`src/rtl/boot_rom_pkg.sv`:
```
// Shared constants and the response record for the boot ROM fetch adapter.
package boot_rom_pkg;

  localparam int unsigned ROM_WORDS      = 800;
  localparam logic [31:0] BOOT_BASE_ADDR = 32'h0000_8000;
  localparam int          ROM_AW         = 10;

  typedef struct packed {
    logic [31:0] rdata;
    logic        err;
  } rom_resp_t;

endpackage

```
`src/rtl/boot_rom_resp_fifo.sv`:
```
// Small response FIFO of rom_resp_t; pointers wrap modulo DEPTH so any depth works.
module boot_rom_resp_fifo
  import boot_rom_pkg::*;
#(
  parameter int DEPTH = 2,
  localparam int PW = (DEPTH > 1) ? $clog2(DEPTH) : 1,
  localparam int CW = $clog2(DEPTH + 1)
) (
  input  logic          CLK,
  input  logic          RSTN,
  input  logic          push,
  input  rom_resp_t     push_data,
  input  logic          pop,
  output rom_resp_t     head,
  output logic [CW-1:0] occ,
  output logic          empty
);

  rom_resp_t     mem [DEPTH];
  logic [PW-1:0] wr_ptr;
  logic [PW-1:0] rd_ptr;
  logic          do_pop;

  function automatic logic [PW-1:0] ptr_inc(input logic [PW-1:0] p);
    return (p == PW'(DEPTH - 1)) ? '0 : p + PW'(1);
  endfunction

  assign empty  = (occ == '0);
  assign do_pop = pop & ~empty;
  assign head   = mem[rd_ptr];

  always_ff @(posedge CLK or negedge RSTN) begin
    if (!RSTN) begin
      wr_ptr <= '0;
      rd_ptr <= '0;
      occ    <= '0;
      for (int i = 0; i < DEPTH; i++) mem[i] <= '0;
    end else begin
      if (push) begin
        mem[wr_ptr] <= push_data;
        wr_ptr      <= ptr_inc(wr_ptr);
      end
      if (do_pop) rd_ptr <= ptr_inc(rd_ptr);
      case ({push, do_pop})
        2'b10:   occ <= occ + CW'(1);
        2'b01:   occ <= occ - CW'(1);
        default: occ <= occ;
      endcase
    end
  end

endmodule

```
`src/rtl/boot_rom_fetch_if.sv`:
```
// Fetch request/grant/response adapter in front of the synchronous boot ROM:
// decodes byte addresses, flags bad fetches, and queues responses under credit control.
module boot_rom_fetch_if #(
  parameter int unsigned ROM_WORDS  = boot_rom_pkg::ROM_WORDS,
  parameter logic [31:0] BASE_ADDR  = boot_rom_pkg::BOOT_BASE_ADDR,
  parameter int          RESP_DEPTH = 2
) (
  input  logic        CLK,
  input  logic        RSTN,
  input  logic        req_i,
  input  logic [31:0] addr_i,
  output logic        gnt_o,
  output logic        rvalid_o,
  output logic [31:0] rdata_o,
  output logic        err_o,
  input  logic        rready_i,
  output logic        rom_csn_o,
  output logic [9:0]  rom_a_o,
  input  logic [31:0] rom_q_i
);
  import boot_rom_pkg::*;

  localparam int CW = $clog2(RESP_DEPTH + 1);

  // Handshakes: a request transfers when req_i & gnt_o; a response transfers
  // when rvalid_o & rready_i. rvalid_o never drops and rdata_o/err_o never
  // change until the response has transferred.

  logic [31:0]   word_idx;
  logic          in_range;
  logic          rom_sel;
  logic          pop;
  logic          inflight_q;
  logic          inflight_err_q;
  logic [CW-1:0] occ;
  logic [CW:0]   credit;
  logic          fifo_empty;
  rom_resp_t     head;
  rom_resp_t     push_data;

  assign word_idx = (addr_i - BASE_ADDR) >> 2;
  assign in_range = (addr_i >= BASE_ADDR) && (word_idx < ROM_WORDS) &&
                    (addr_i[1:0] == 2'b00);

  // Credits count every slot already promised: queued entries plus the fetch
  // whose ROM data lands this cycle, minus the entry leaving right now.
  assign pop    = rvalid_o & rready_i;
  assign credit = {1'b0, occ} + {{CW{1'b0}}, inflight_q} - {{CW{1'b0}}, pop};
  assign gnt_o  = req_i & (credit < (CW+1)'(RESP_DEPTH));

  assign rom_sel   = RSTN & gnt_o & in_range;
  assign rom_csn_o = ~rom_sel;
  assign rom_a_o   = rom_sel ? word_idx[9:0] : '0;

  always_ff @(posedge CLK or negedge RSTN) begin
    if (!RSTN) begin
      inflight_q     <= 1'b0;
      inflight_err_q <= 1'b0;
    end else begin
      inflight_q     <= gnt_o;
      inflight_err_q <= gnt_o & ~in_range;
    end
  end

  assign push_data.rdata = inflight_err_q ? '0 : rom_q_i;
  assign push_data.err   = inflight_err_q;

  boot_rom_resp_fifo #(
    .DEPTH (RESP_DEPTH)
  ) u_resp_fifo (
    .CLK       (CLK),
    .RSTN      (RSTN),
    .push      (inflight_q),
    .push_data (push_data),
    .pop       (pop),
    .head      (head),
    .occ       (occ),
    .empty     (fifo_empty)
  );

  assign rvalid_o = ~fifo_empty;
  assign rdata_o  = rvalid_o ? head.rdata : '0;
  assign err_o    = rvalid_o & head.err;

endmodule

```
`config.mk`:
```
export PLATFORM = ihp-sg13g2
export DESIGN_NAME = boot_rom_fetch_if
export DESIGN_NICKNAME = d
export VERILOG_FILES = /design/src/rtl/boot_rom_pkg.sv /design/src/rtl/boot_rom_resp_fifo.sv /design/src/rtl/boot_rom_fetch_if.sv
export SDC_FILE = /design/constraint.sdc
export NUM_CORES = 1
export LEC_CHECK = 0
export BUFFER_PORTS_ARGS = -buffer_cell sg13g2_buf_4
export CAP_MARGIN = 15
export CORE_UTILIZATION = 48
export DETAILED_ROUTE_END_ITERATION = 7
export GPL_ROUTABILITY_DRIVEN = 0
export PLACE_DENSITY = 0.8
export SYNTH_ARGS = -nofsm -noshare
export SYNTH_HDL_FRONTEND = slang
export SYNTH_SLANG_ARGS = --single-unit
```
`constraint.sdc`:
```
create_clock -name CLK -period 0.8 [get_ports CLK]
set_input_delay 0.04 -clock CLK [delete_from_list [all_inputs] [get_ports CLK]]
set_output_delay 0.04 -clock CLK [all_outputs]
set_load 0.005 [all_outputs]
```
==> results.json, run 1 <==
{
  "cp-start-kind": "register",
  "cts.reportedPaths.clkPinSlew_ns": 0.03,
  "postSynthCellCount": 409,
  "end_kind": "output pin",
  "drive_gt1_share_pct": 37.3,
  "cts_tree": "built",
  "cp_data_arrival_time_ns": 1.24,
  "io_pins": 114,
  "placed_cell_area_sq_mm": 0.00863,
  "vias": 4256,
  "finalHoldViolations": 0,
  "io_buffer_count": 113,
  "period_share_pct": 161,
  "vdd_drop_max_uv": 26600,
  "ctsRootBufferMaster": "buf_4",
  "synth_fp_nets": 477,
  "cts_max_level": 4,
  "track_usage_pct": 10.6,
  "ys_seq_elements": 72,
  "setup_viol": 117,
  "grt_pass1_wl_microns": 27000,
  "start_util_pct": 49.3,
  "num_antenna_cells": 0,
  "total_power_mw": 18.8,
  "clockBufferDepth": 2,
  "maxCapViolations": 0,
  "routedWlPerCell_microns": 32.6,
  "viasPerCell": 6.43,
  "num_rows": 30,
  "drv_fanout": 1,
  "fin_worst_skew_ns": 0.00506,
  "fmax_ghz": 0.778,
  "fin_setup_tns_ns": -28.04,
  "worst_pin_slew_ns": 0.255,
  "antenna_found_initial": 0,
  "placed_cells": 569,
  "cellPowerDensity_mw_per_mm2": 1690,
  "fin_nets": 724,
  "numCtsBuffers": 17,
  "leakage_nw": 268,
  "synth_seq_area_share_pct": 54.6,
  "grt_pass1_vias": 3905,
  "ys_types": 21,
  "cts_sinks": 72,
  "rsz0062_at_grt": "true",
  "syn_avg_cell_area_sq_um": 15.8,
  "taps": 0,
  "netlist_area_sq_mm": 0.00646,
  "cp_max_fo": 6,
  "status": "finished with violations",
  "antenna_left": 0,
  "crit_type": "reg2out",
  "wl_microns": 21600,
  "clkLatencyLatePin_ns": 0.33,
  "relSlewSlack_pct": 89.8,
  "grt_max_degree": 17,
  "ys_warn_count": 1,
  "postLayoutSetupSlackWorst_ns": -0.485,
  "drv_slew": 0,
  "grt_overflow": 0,
  "violations": "max-fanout violations, negative setup slack",
  "synth-main-ff-cell": "dfrbpq_1",
  "coreArea_sq_mm": 0.0131,
  "required_ns": 0.76,
  "dr.pass1.iters": 6,
  "drt_iter0_drc": 417,
  "design_area_sq_mm": 0.0111,
  "die_height_microns": 151,
  "hp-class": "in2async",
  "min_period_ns": 1.28,
  "drc_errors": 0,
  "die_width_microns": 151,
  "dieArea_sq_mm": 0.0228,
  "stdcell_count": 662,
  "areaGrowthSynthToFinish_pct": 72.1,
  "dp_hpwl_microns": 11500
}
-- per-stage QoR --
step | setup slack [ns] | util, % | hold WS [ns]
floorplan | -0.0182 | - | 0.137
global placement | -0.161 | 65.8 | 0.230
detailed placement | -0.200 | 65.8 | 0.230
CTS | -0.407 | 79.3 | 0.00895
global route | -0.551 | 84.8 | 0.0706
finish | -0.485 | 84.8 | 0.0859
-- where the power goes --
part	internal, mW	total (mW)	switching (mW)
Sequential	7.00	7.69	0.693
Combinational	4.94	8.51	3.57
Clock	1.54	2.61	1.08
Total	13.5	18.8	5.34
-- flip-flops by register name (all words and copies together), names as in the netlist --
register,cells
u_resp_fifo.rd_ptr,1
u_resp_fifo.occ,2
inflight_err_q,1
u_resp_fifo.wr_ptr,1
u_resp_fifo.mem,66
inflight_q,1
-- worst max-delay path: stages, from the launching register on --
cell and delay [ns]:
dfrbpq_2 0.19, nand2b_1 0.12, a21oi_2 0.10, or2_1 0.12, buf_2 0.12, and4_1 0.15, buf_4 0.10
-- path summary, 6_finish.rpt --
kind                            slack, ns                             from  cells after the start                               to
worst max-delay path                -0.48   u_resp_fifo.occ[0]$_DFFE_PN0P_                      6                       rom_a_o[5]
worst max register to register      -0.47   u_resp_fifo.occ[0]$_DFFE_PN0P_                     12   u_resp_fifo.occ[1]$_DFFE_PN0P_
worst min register to register       0.29  u_resp_fifo.mem[36]$_DFFE_PN0P_                      2  u_resp_fifo.mem[36]$_DFFE_PN0P_
max in group asynchronous            0.28                             RSTN                      4  u_resp_fifo.mem[15]$_DFFE_PN0P_
min in group CLK                     0.09                       addr_i[15]                      5         inflight_err_q$_DFF_PN0_
worst min-delay path                 0.09                             RSTN                      2             inflight_q$_DFF_PN0_
-- cell type report --
| class | count | area, sq um |
|---|---|---|
| Clock buffer | 17 | 392 |
| Clock inverter | 8 | 43.5 |
| Fill cell | 390 | 2000 |
| Inverter | 3 | 20.0 |
| Multi-Input combinational cell | 304 | 2910 |
| Sequential cell | 72 | 3540 |
| Timing Repair Buffer | 258 | 4220 |
-- cells in the mapped netlist, drive strengths merged (2+ instances only) --
cell	number	area [sq um]
mux2	2	36.3
nand3	2	18.1
nand2b	67	608
nor2	6	43.5
o21ai	65	590
dfrbpq	72	3530
nor4	5	76.2
nor2b	3	27.2
inv	3	16.3
xnor2	2	29.0
a21oi	35	318
nand2	102	740
and4	10	145
buf	30	234
-- logic make-up (layout without fill, tap and decap cells) --
kind of cell | after synthesis | in the layout | synth area share, %
and+or+nand+nor | 199 | 199 | 26.3
AOI/OAI and AO/OA | 100 | 100 | 14.0
DFF | 72 | 72 | 54.6
buffers and inverters | 33 | 286 | 3.88
xor gates and xnor gates | 3 | 3 | 0.674
muxes | 2 | 2 | 0.562
-- metal layers --
metal	up-vias	part of all wire, %	GRT usage [%]	wire [microns]
Metal1	1920	-	-	-
Metal2	2053	53	28.1	11300
Metal3	279	39	15.7	8450
Metal4	4	8.1	0	1740
Metal5	-	0.083	0	18
-- cells in the final DEF, fill, tap and decap left out, drive strengths merged --
master       count
nor2b            3
dfrbpq          72
nor2             6
nand4            1
mux2             2
inv             11
o21ai           65
and2             1
buf            241
and4            10
dlygate4sd3     34
nand3            2
xnor2            2
nor4             5
nor3             1
nand2          102
a21oi           35
nand2b          67
xor2             1
or2              1
-- what timing repair did --
item,in CTS,in global routing
hold buffers,34,0
setup endpoints to repair,98,114
endpoints found under the hold margin,67,0
gates resized for setup,94,72
setup buffers,50,22
pin swaps,30,47
Note: power is estimated with default switching activity, not from simulation.
==> run 2: changes to the inputs <==
--- a/config.mk
+++ b/config.mk
@@ -11,6 +11,7 @@
 export DETAILED_ROUTE_END_ITERATION = 7
 export GPL_ROUTABILITY_DRIVEN = 0
 export PLACE_DENSITY = 0.8
+export SKIP_LAST_GASP = 1
 export SYNTH_ARGS = -nofsm -noshare
 export SYNTH_HDL_FRONTEND = slang
 export SYNTH_SLANG_ARGS = --single-unit
==> run 2 against run 1 <==
The run still ends with max-fanout violations, negative setup slack unresolved. Maximum frequency rose by 4.3%. Sequential share of layout area rose by 1.1 points. Count of clock-buffer cells in the layout did not move. Non-clock buffer count fell by 5. Worst setup slack improved by 0.053 ns. Global-route usage fell by 0.33 points. Final cell count fell by 0.76%. First-iteration DRC count fell by 26%. Routed wire length fell by 12%. Clock power fell by 2%. Critical endpoint is now u_resp_fifo.occ[1]$_DFFE_PN0P_. Highest routed layer unchanged.
==> results.json, run 2 (same netlist as run 1, synthesis figures left out) <==
{
  "intPower_mw": 13.0,
  "antenna_left": 0,
  "postLayoutSetupSlackWorst_ns": -0.432,
  "drt_iter0_drc": 310,
  "min_period_ns": 1.23,
  "clkLatencyLatePin_ns": 0.33,
  "worst_pin_slew_ns": 0.286,
  "grt_max_degree": 17,
  "die_width_microns": 151,
  "relSlewSlack_pct": 88.6,
  "antenna_found_initial": 0,
  "clockBufferDepth": 2,
  "wl_metal4_microns": 906,
  "p_sw_mw": 4.87,
  "period_share_pct": 154,
  "reg2reg_to": "u_resp_fifo.occ[1]$_DFFE_PN0P_",
  "cp-endpoint": "u_resp_fifo.occ[1]$_DFFE_PN0P_",
  "taps": 0,
  "r2r_slack_ns": -0.43,
  "design_area_sq_mm": 0.0107,
  "routedWlPerCell_microns": 28.7,
  "end_kind": "register",
  "vdd_drop_max_uv": 15600,
  "placed_cell_area_sq_mm": 0.00863,
  "grt_overflow": 0,
  "cts.reportedPaths.clkPinSlew_ns": 0.03,
  "io_buffer_count": 113,
  "cp-start-kind": "register",
  "coreArea_sq_mm": 0.0131,
  "mostFrequentLayoutCell": "buf_4",
  "hp-class": "in2reg",
  "fin_nets": 719,
  "ctsRootBufferMaster": "buf_4",
  "cp_max_fo": 3,
  "dieArea_sq_mm": 0.0228,
  "num_antenna_cells": 0,
  "maxCapViolations": 0,
  "reg.largest.list": "u_resp_fifo.mem (66), u_resp_fifo.occ (2)",
  "cts_sinks": 72,
  "setup_viol": 76,
  "crit_type": "reg2reg",
  "switching_share_pct": 27.2,
  "cts_max_level": 4,
  "worstRegToRegCells": 12,
  "p_comb_share_pct": 43.0,
  "die_height_microns": 151,
  "dr.pass1.iters": 4,
  "fin_util_pct": 81.9,
  "drive_gt1_share_pct": 36.1,
  "cp_data_arrival_time_ns": 1.44,
  "grt_pass1_vias": 3789,
  "largest_reg_flops": 66,
  "required_ns": 1.01,
  "grt_pass1_wl_microns": 26200,
  "pwr-share-clk_pct": 14.3,
  "setup.worst_path.start": "u_resp_fifo.occ[0]$_DFFE_PN0P_",
  "drv_fanout": 1,
  "violations": "max-fanout violations, negative setup slack",
  "wl_microns": 18900,
  "start_util_pct": 49.3,
  "cts_tree": "built",
  "route.metal3.wl_microns": 7700,
  "leakage_nw": 283,
  "seqPwrFrac_pct": 42.7,
  "dp_hpwl_microns": 11500,
  "regToRegStartpoint": "u_resp_fifo.occ[0]$_DFFE_PN0P_",
  "track_usage_pct": 10.3,
  "top_register": "u_resp_fifo.mem",
  "fin_worst_skew_ns": 0.00572,
  "drc_errors": 0,
  "numCtsBuffers": 17,
  "metal2_length_microns": 10300,
  "cellPowerDensity_mw_per_mm2": 1660,
  "fmax_ghz": 0.812,
  "num_rows": 30,
  "io_pins": 114,
  "status": "finished with violations",
  "vias": 3950,
  "rsz0062_at_grt": "true",
  "viasPerCell": 6.01,
  "layout_common_cells": "buf_4 (115), nand2_1 (99), dfrbpq_1 (67)",
  "areaGrowthSynthToFinish_pct": 66.3,
  "finalHoldViolations": 0,
  "nFillCells": 418,
  "drv_slew": 0
}
run 2: area by class of cell:
type                       instances  area [sq um]  share of cell area [%]
clock buffer                      17           392                    3.65
clock inverter                     8          43.5                   0.405
inverter                           3          18.1                   0.169
multi-input combinational        304          2880                    26.8
sequential                        72          3540                    32.9
timing repair buffer             253          3870                    36.0
run 2: per-stage QoR:
stage          setup WS, ns  total power, mW  setup TNS [ns]  instances  hold slack (ns)
6_report             -0.432             17.9          -18.24        657           0.0480
5_1_grt              -0.510             18.7          -23.14        657           0.0259
4_1_cts              -0.407             16.7          -15.86        646          0.00895
3_5_place_dp         -0.200             12.6           -3.68        569            0.230
3_3_place_gp         -0.161             12.4           -2.37        568            0.230
2_1_floorplan       -0.0182             9.86          -0.487        409            0.137
run 2: worst max-delay path, stage by stage, from the launching register on:
cell and delay (ns):
dfrbpq_2 0.20, nor2b_2 0.15, nor2_2 0.06, or2_1 0.13, buf_1 0.08, buf_1 0.07
buf_1 0.06, buf_1 0.06, buf_1 0.07, buf_1 0.07, buf_1 0.06, buf_1 0.07
nor2b_1 0.05
run 2: power by group through the flow:
stage	Sequential, mW	Clock (mW)	Combinational [mW]
3_3_place_gp	7.49	0	4.90
4_1_cts	7.54	2.54	6.59
5_1_grt	7.73	2.73	8.20
2_1_floorplan	7.38	0	2.47
3_5_place_dp	7.55	0	5.05
6_report	7.63	2.55	7.69
run 2: how the worst min path moves through the flow:
stage	startpoint	end	slack, ns	cells past startpoint
finish	rready_i	u_resp_fifo.occ[0]$_DFFE_PN0P_	0.05	4
detailed placement	req_i	inflight_err_q$_DFF_PN0_	0.23	3
global placement	rom_q_i[16]	u_resp_fifo.mem[17]$_DFFE_PN0P_	0.23	3
global route	rready_i	u_resp_fifo.occ[0]$_DFFE_PN0P_	0.03	4
CTS	rready_i	u_resp_fifo.occ[0]$_DFFE_PN0P_	0.009	4
floorplan	RSTN	inflight_err_q$_DFF_PN0_	0.14	0
run 2: timing repair:
action | 4_1_cts | 5_1_grt
setup buffers | 50 | 15
hold buffers | 34 | 0
pin swaps | 28 | 25
setup endpoints to repair | 98 | 114
hold endpoints to repair | 67 | 0
gates resized for setup | 88 | 50
run 2: layer usage:
layer	track usage, %	share of wire, %	vias up
Metal1	-	-	1914
Metal2	27.1	54	1868
Metal3	15.3	41	166
Metal4	0	4.8	2
Metal5	0	0.042	-
==> run 3: changes to the inputs <==
--- a/config.mk
+++ b/config.mk
@@ -11,6 +11,7 @@
 export DETAILED_ROUTE_END_ITERATION = 7
 export GPL_ROUTABILITY_DRIVEN = 0
 export PLACE_DENSITY = 0.8
+export SETUP_SLACK_MARGIN = 0.02
 export SKIP_LAST_GASP = 1
 export SYNTH_ARGS = -nofsm -noshare
 export SYNTH_HDL_FRONTEND = slang
==> run 3 against run 2 <==
The flow still finishes with violations (max-fanout violations, negative setup slack). Critical path depth decreased by 6. Count of clock-buffer cells in the layout did not move. Hold slack got worse by 0.044 ns. Final cell count is 0.15% lower. First-iteration DRC count up 2.3%. Critical path type is now reg2out. Sequential power hardly changed. Cell area is 4.0% higher. Highest routed layer is now Metal4. Global-route usage about the same. Largest cell class unchanged. Die area unchanged.
==> results.json, run 3 (same netlist as run 1, synthesis figures left out) <==
{
  "num_rows": 30,
  "viasPerCell": 6.27,
  "route.metal3.wl_microns": 7890,
  "vias": 4113,
  "p_sw_mw": 5.05,
  "grt_overflow": 0,
  "postLayoutSetupSlackWorst_ns": -0.440,
  "drt_iter0_drc": 317,
  "drv_fanout": 1,
  "hold_buffers": 34,
  "setup_viol": 88,
  "dr.pass1.iters": 4,
  "finalHoldViolations": 0,
  "vdd_drop_max_uv": 19300,
  "fin_nets": 718,
  "track_usage_pct": 10.2,
  "stdcell_count": 656,
  "taps": 0,
  "mostFrequentLayoutCell": "buf_4",
  "dp_hpwl_microns": 11700,
  "reg.largest.list": "u_resp_fifo.mem (66), u_resp_fifo.occ (2)",
  "status": "finished with violations",
  "fmax_ghz": 0.806,
  "grt_pass1_wl_microns": 26000,
  "io_pins": 114,
  "layout_common_cells": "buf_4 (110), nand2_1 (84), dfrbpq_1 (66)",
  "end_kind": "output pin",
  "cts_tree": "built",
  "rsz0062_at_grt": "true",
  "cts_max_level": 4,
  "numCtsBuffers": 17,
  "required_ns": 0.76,
  "metal2_length_microns": 11100,
  "drive_gt1_share_pct": 37.0,
  "drc_errors": 0,
  "period_share_pct": 155,
  "placed_cell_area_sq_mm": 0.00867,
  "worst_pin_slew_ns": 0.265,
  "violations": "max-fanout violations, negative setup slack",
  "clkLatencyLatePin_ns": 0.34,
  "clockBufferDepth": 2,
  "coreArea_sq_mm": 0.0131,
  "grt_pass1_vias": 3870,
  "drv_slew": 0,
  "cp_max_fo": 6,
  "placed_cells": 571,
  "die_width_microns": 151,
  "p_comb_share_pct": 44.7,
  "ctsRootBufferMaster": "buf_4",
  "intPower_mw": 13.4,
  "cp-start-kind": "register",
  "routedWlPerCell_microns": 30.9,
  "leakage_nw": 270,
  "cellPowerDensity_mw_per_mm2": 1660,
  "cp_slowest_cell": "dfrbpq_2",
  "pwr-share-clk_pct": 13.9,
  "antenna_found_initial": 0,
  "path_cells": "nand2b_1 > a21oi_2 > or2_2 > buf_8 > and4_1 > buf_4",
  "fin_worst_skew_ns": 0.00424,
  "start_util_pct": 49.3,
  "antenna_left": 0,
  "io_buffer_count": 113,
  "grt_max_degree": 17,
  "holdCritStartpoint": "req_i",
  "design_area_sq_mm": 0.0112,
  "relSlewSlack_pct": 89.4,
  "die_height_microns": 151,
  "total_power_mw": 18.5,
  "wl_metal4_microns": 1300,
  "largest_reg_flops": 66,
  "switching_share_pct": 27.3,
  "fin_setup_tns_ns": -19.52,
  "maxCapViolations": 0,
  "setup.worst_path.start": "u_resp_fifo.occ[0]$_DFFE_PN0P_",
  "regToRegStartpoint": "u_resp_fifo.occ[0]$_DFFE_PN0P_",
  "cts.reportedPaths.clkPinSlew_ns": 0.03,
  "min_period_ns": 1.24,
  "wl_microns": 20300,
  "seqPwrFrac_pct": 41.4,
  "top_register": "u_resp_fifo.mem",
  "crit_type": "reg2out",
  "num_antenna_cells": 0,
  "cp_data_arrival_time_ns": 1.20,
  "slowest_delay_ns": 0.20,
  "areaGrowthSynthToFinish_pct": 72.9,
  "dieArea_sq_mm": 0.0228,
  "hp-class": "in2reg",
  "cts_sinks": 72
}
-- run 3: path summary, 6_finish.rpt --
kind                                                   end  slack, ns  cells past startpoint
setup / recovery                                rom_a_o[7]      -0.44                      6
hold / removal                        inflight_q$_DFF_PN0_      0.004                      4
setup reg to reg            u_resp_fifo.rd_ptr$_DFFE_PN0P_      -0.18                      8
hold reg to reg            u_resp_fifo.mem[34]$_DFFE_PN0P_       0.29                      2
max in group asynchronous  u_resp_fifo.mem[14]$_DFFE_PN0P_       0.08                      4
min in group asynchronous  u_resp_fifo.mem[34]$_DFFE_PN0P_       0.11                      2
-- run 3: worst max-delay path: cells and delay by family, from the launching register on --
kind | cells | cell delay [ns]
flip-flops | 1 | 0.20
AND/OR/NAND/NOR | 3 | 0.40
AO/OA/AOI/OAI | 1 | 0.08
buffers and inverters | 2 | 0.19
-- run 3: power groups by stage --
stage,Combinational [mW],Clock (mW),Sequential [mW]
floorplan,2.49,0,7.38
CTS,6.38,2.53,7.50
detailed placement,5.19,0,7.52
global route,8.78,2.75,7.77
global placement,5.03,0,7.46
finish,8.27,2.57,7.66
-- run 3: stage by stage --
step           hold slack (ns)  utilization, %  setup WS, ns
5_1_grt                -0.0165            85.2        -0.497
2_1_floorplan            0.137               -       -0.0155
3_3_place_gp             0.231            66.1        -0.211
3_5_place_dp             0.236            66.1        -0.256
6_report               0.00375            85.2        -0.440
4_1_cts                 0.0325            78.4        -0.448
-- run 3: area by class of cell --
cell class	instances	area (sq um)
clock buffer	17	392
timing repair buffer	252	4310
multi-input combinational	304	2870
inverter	3	18.1
sequential	72	3540
fill	383	1950
clock inverter	8	43.5
-- run 3: routing by layer --
metal	vias to the layer above	GRT usage, %	part of all wire [%]
Metal2	1990	27.4	55
Metal3	208	14.8	39
Metal1	1915	-	-
Metal4	0	0.162	6.4
Metal5	-	0	0
-- run 3: what timing repair did --
item                                    4_1_cts  5_1_grt
endpoints found under the setup margin       92      112
gates resized for setup                      65       95
setup buffers                                32       15
pin swaps                                    22       61
hold endpoints to repair                     66        1
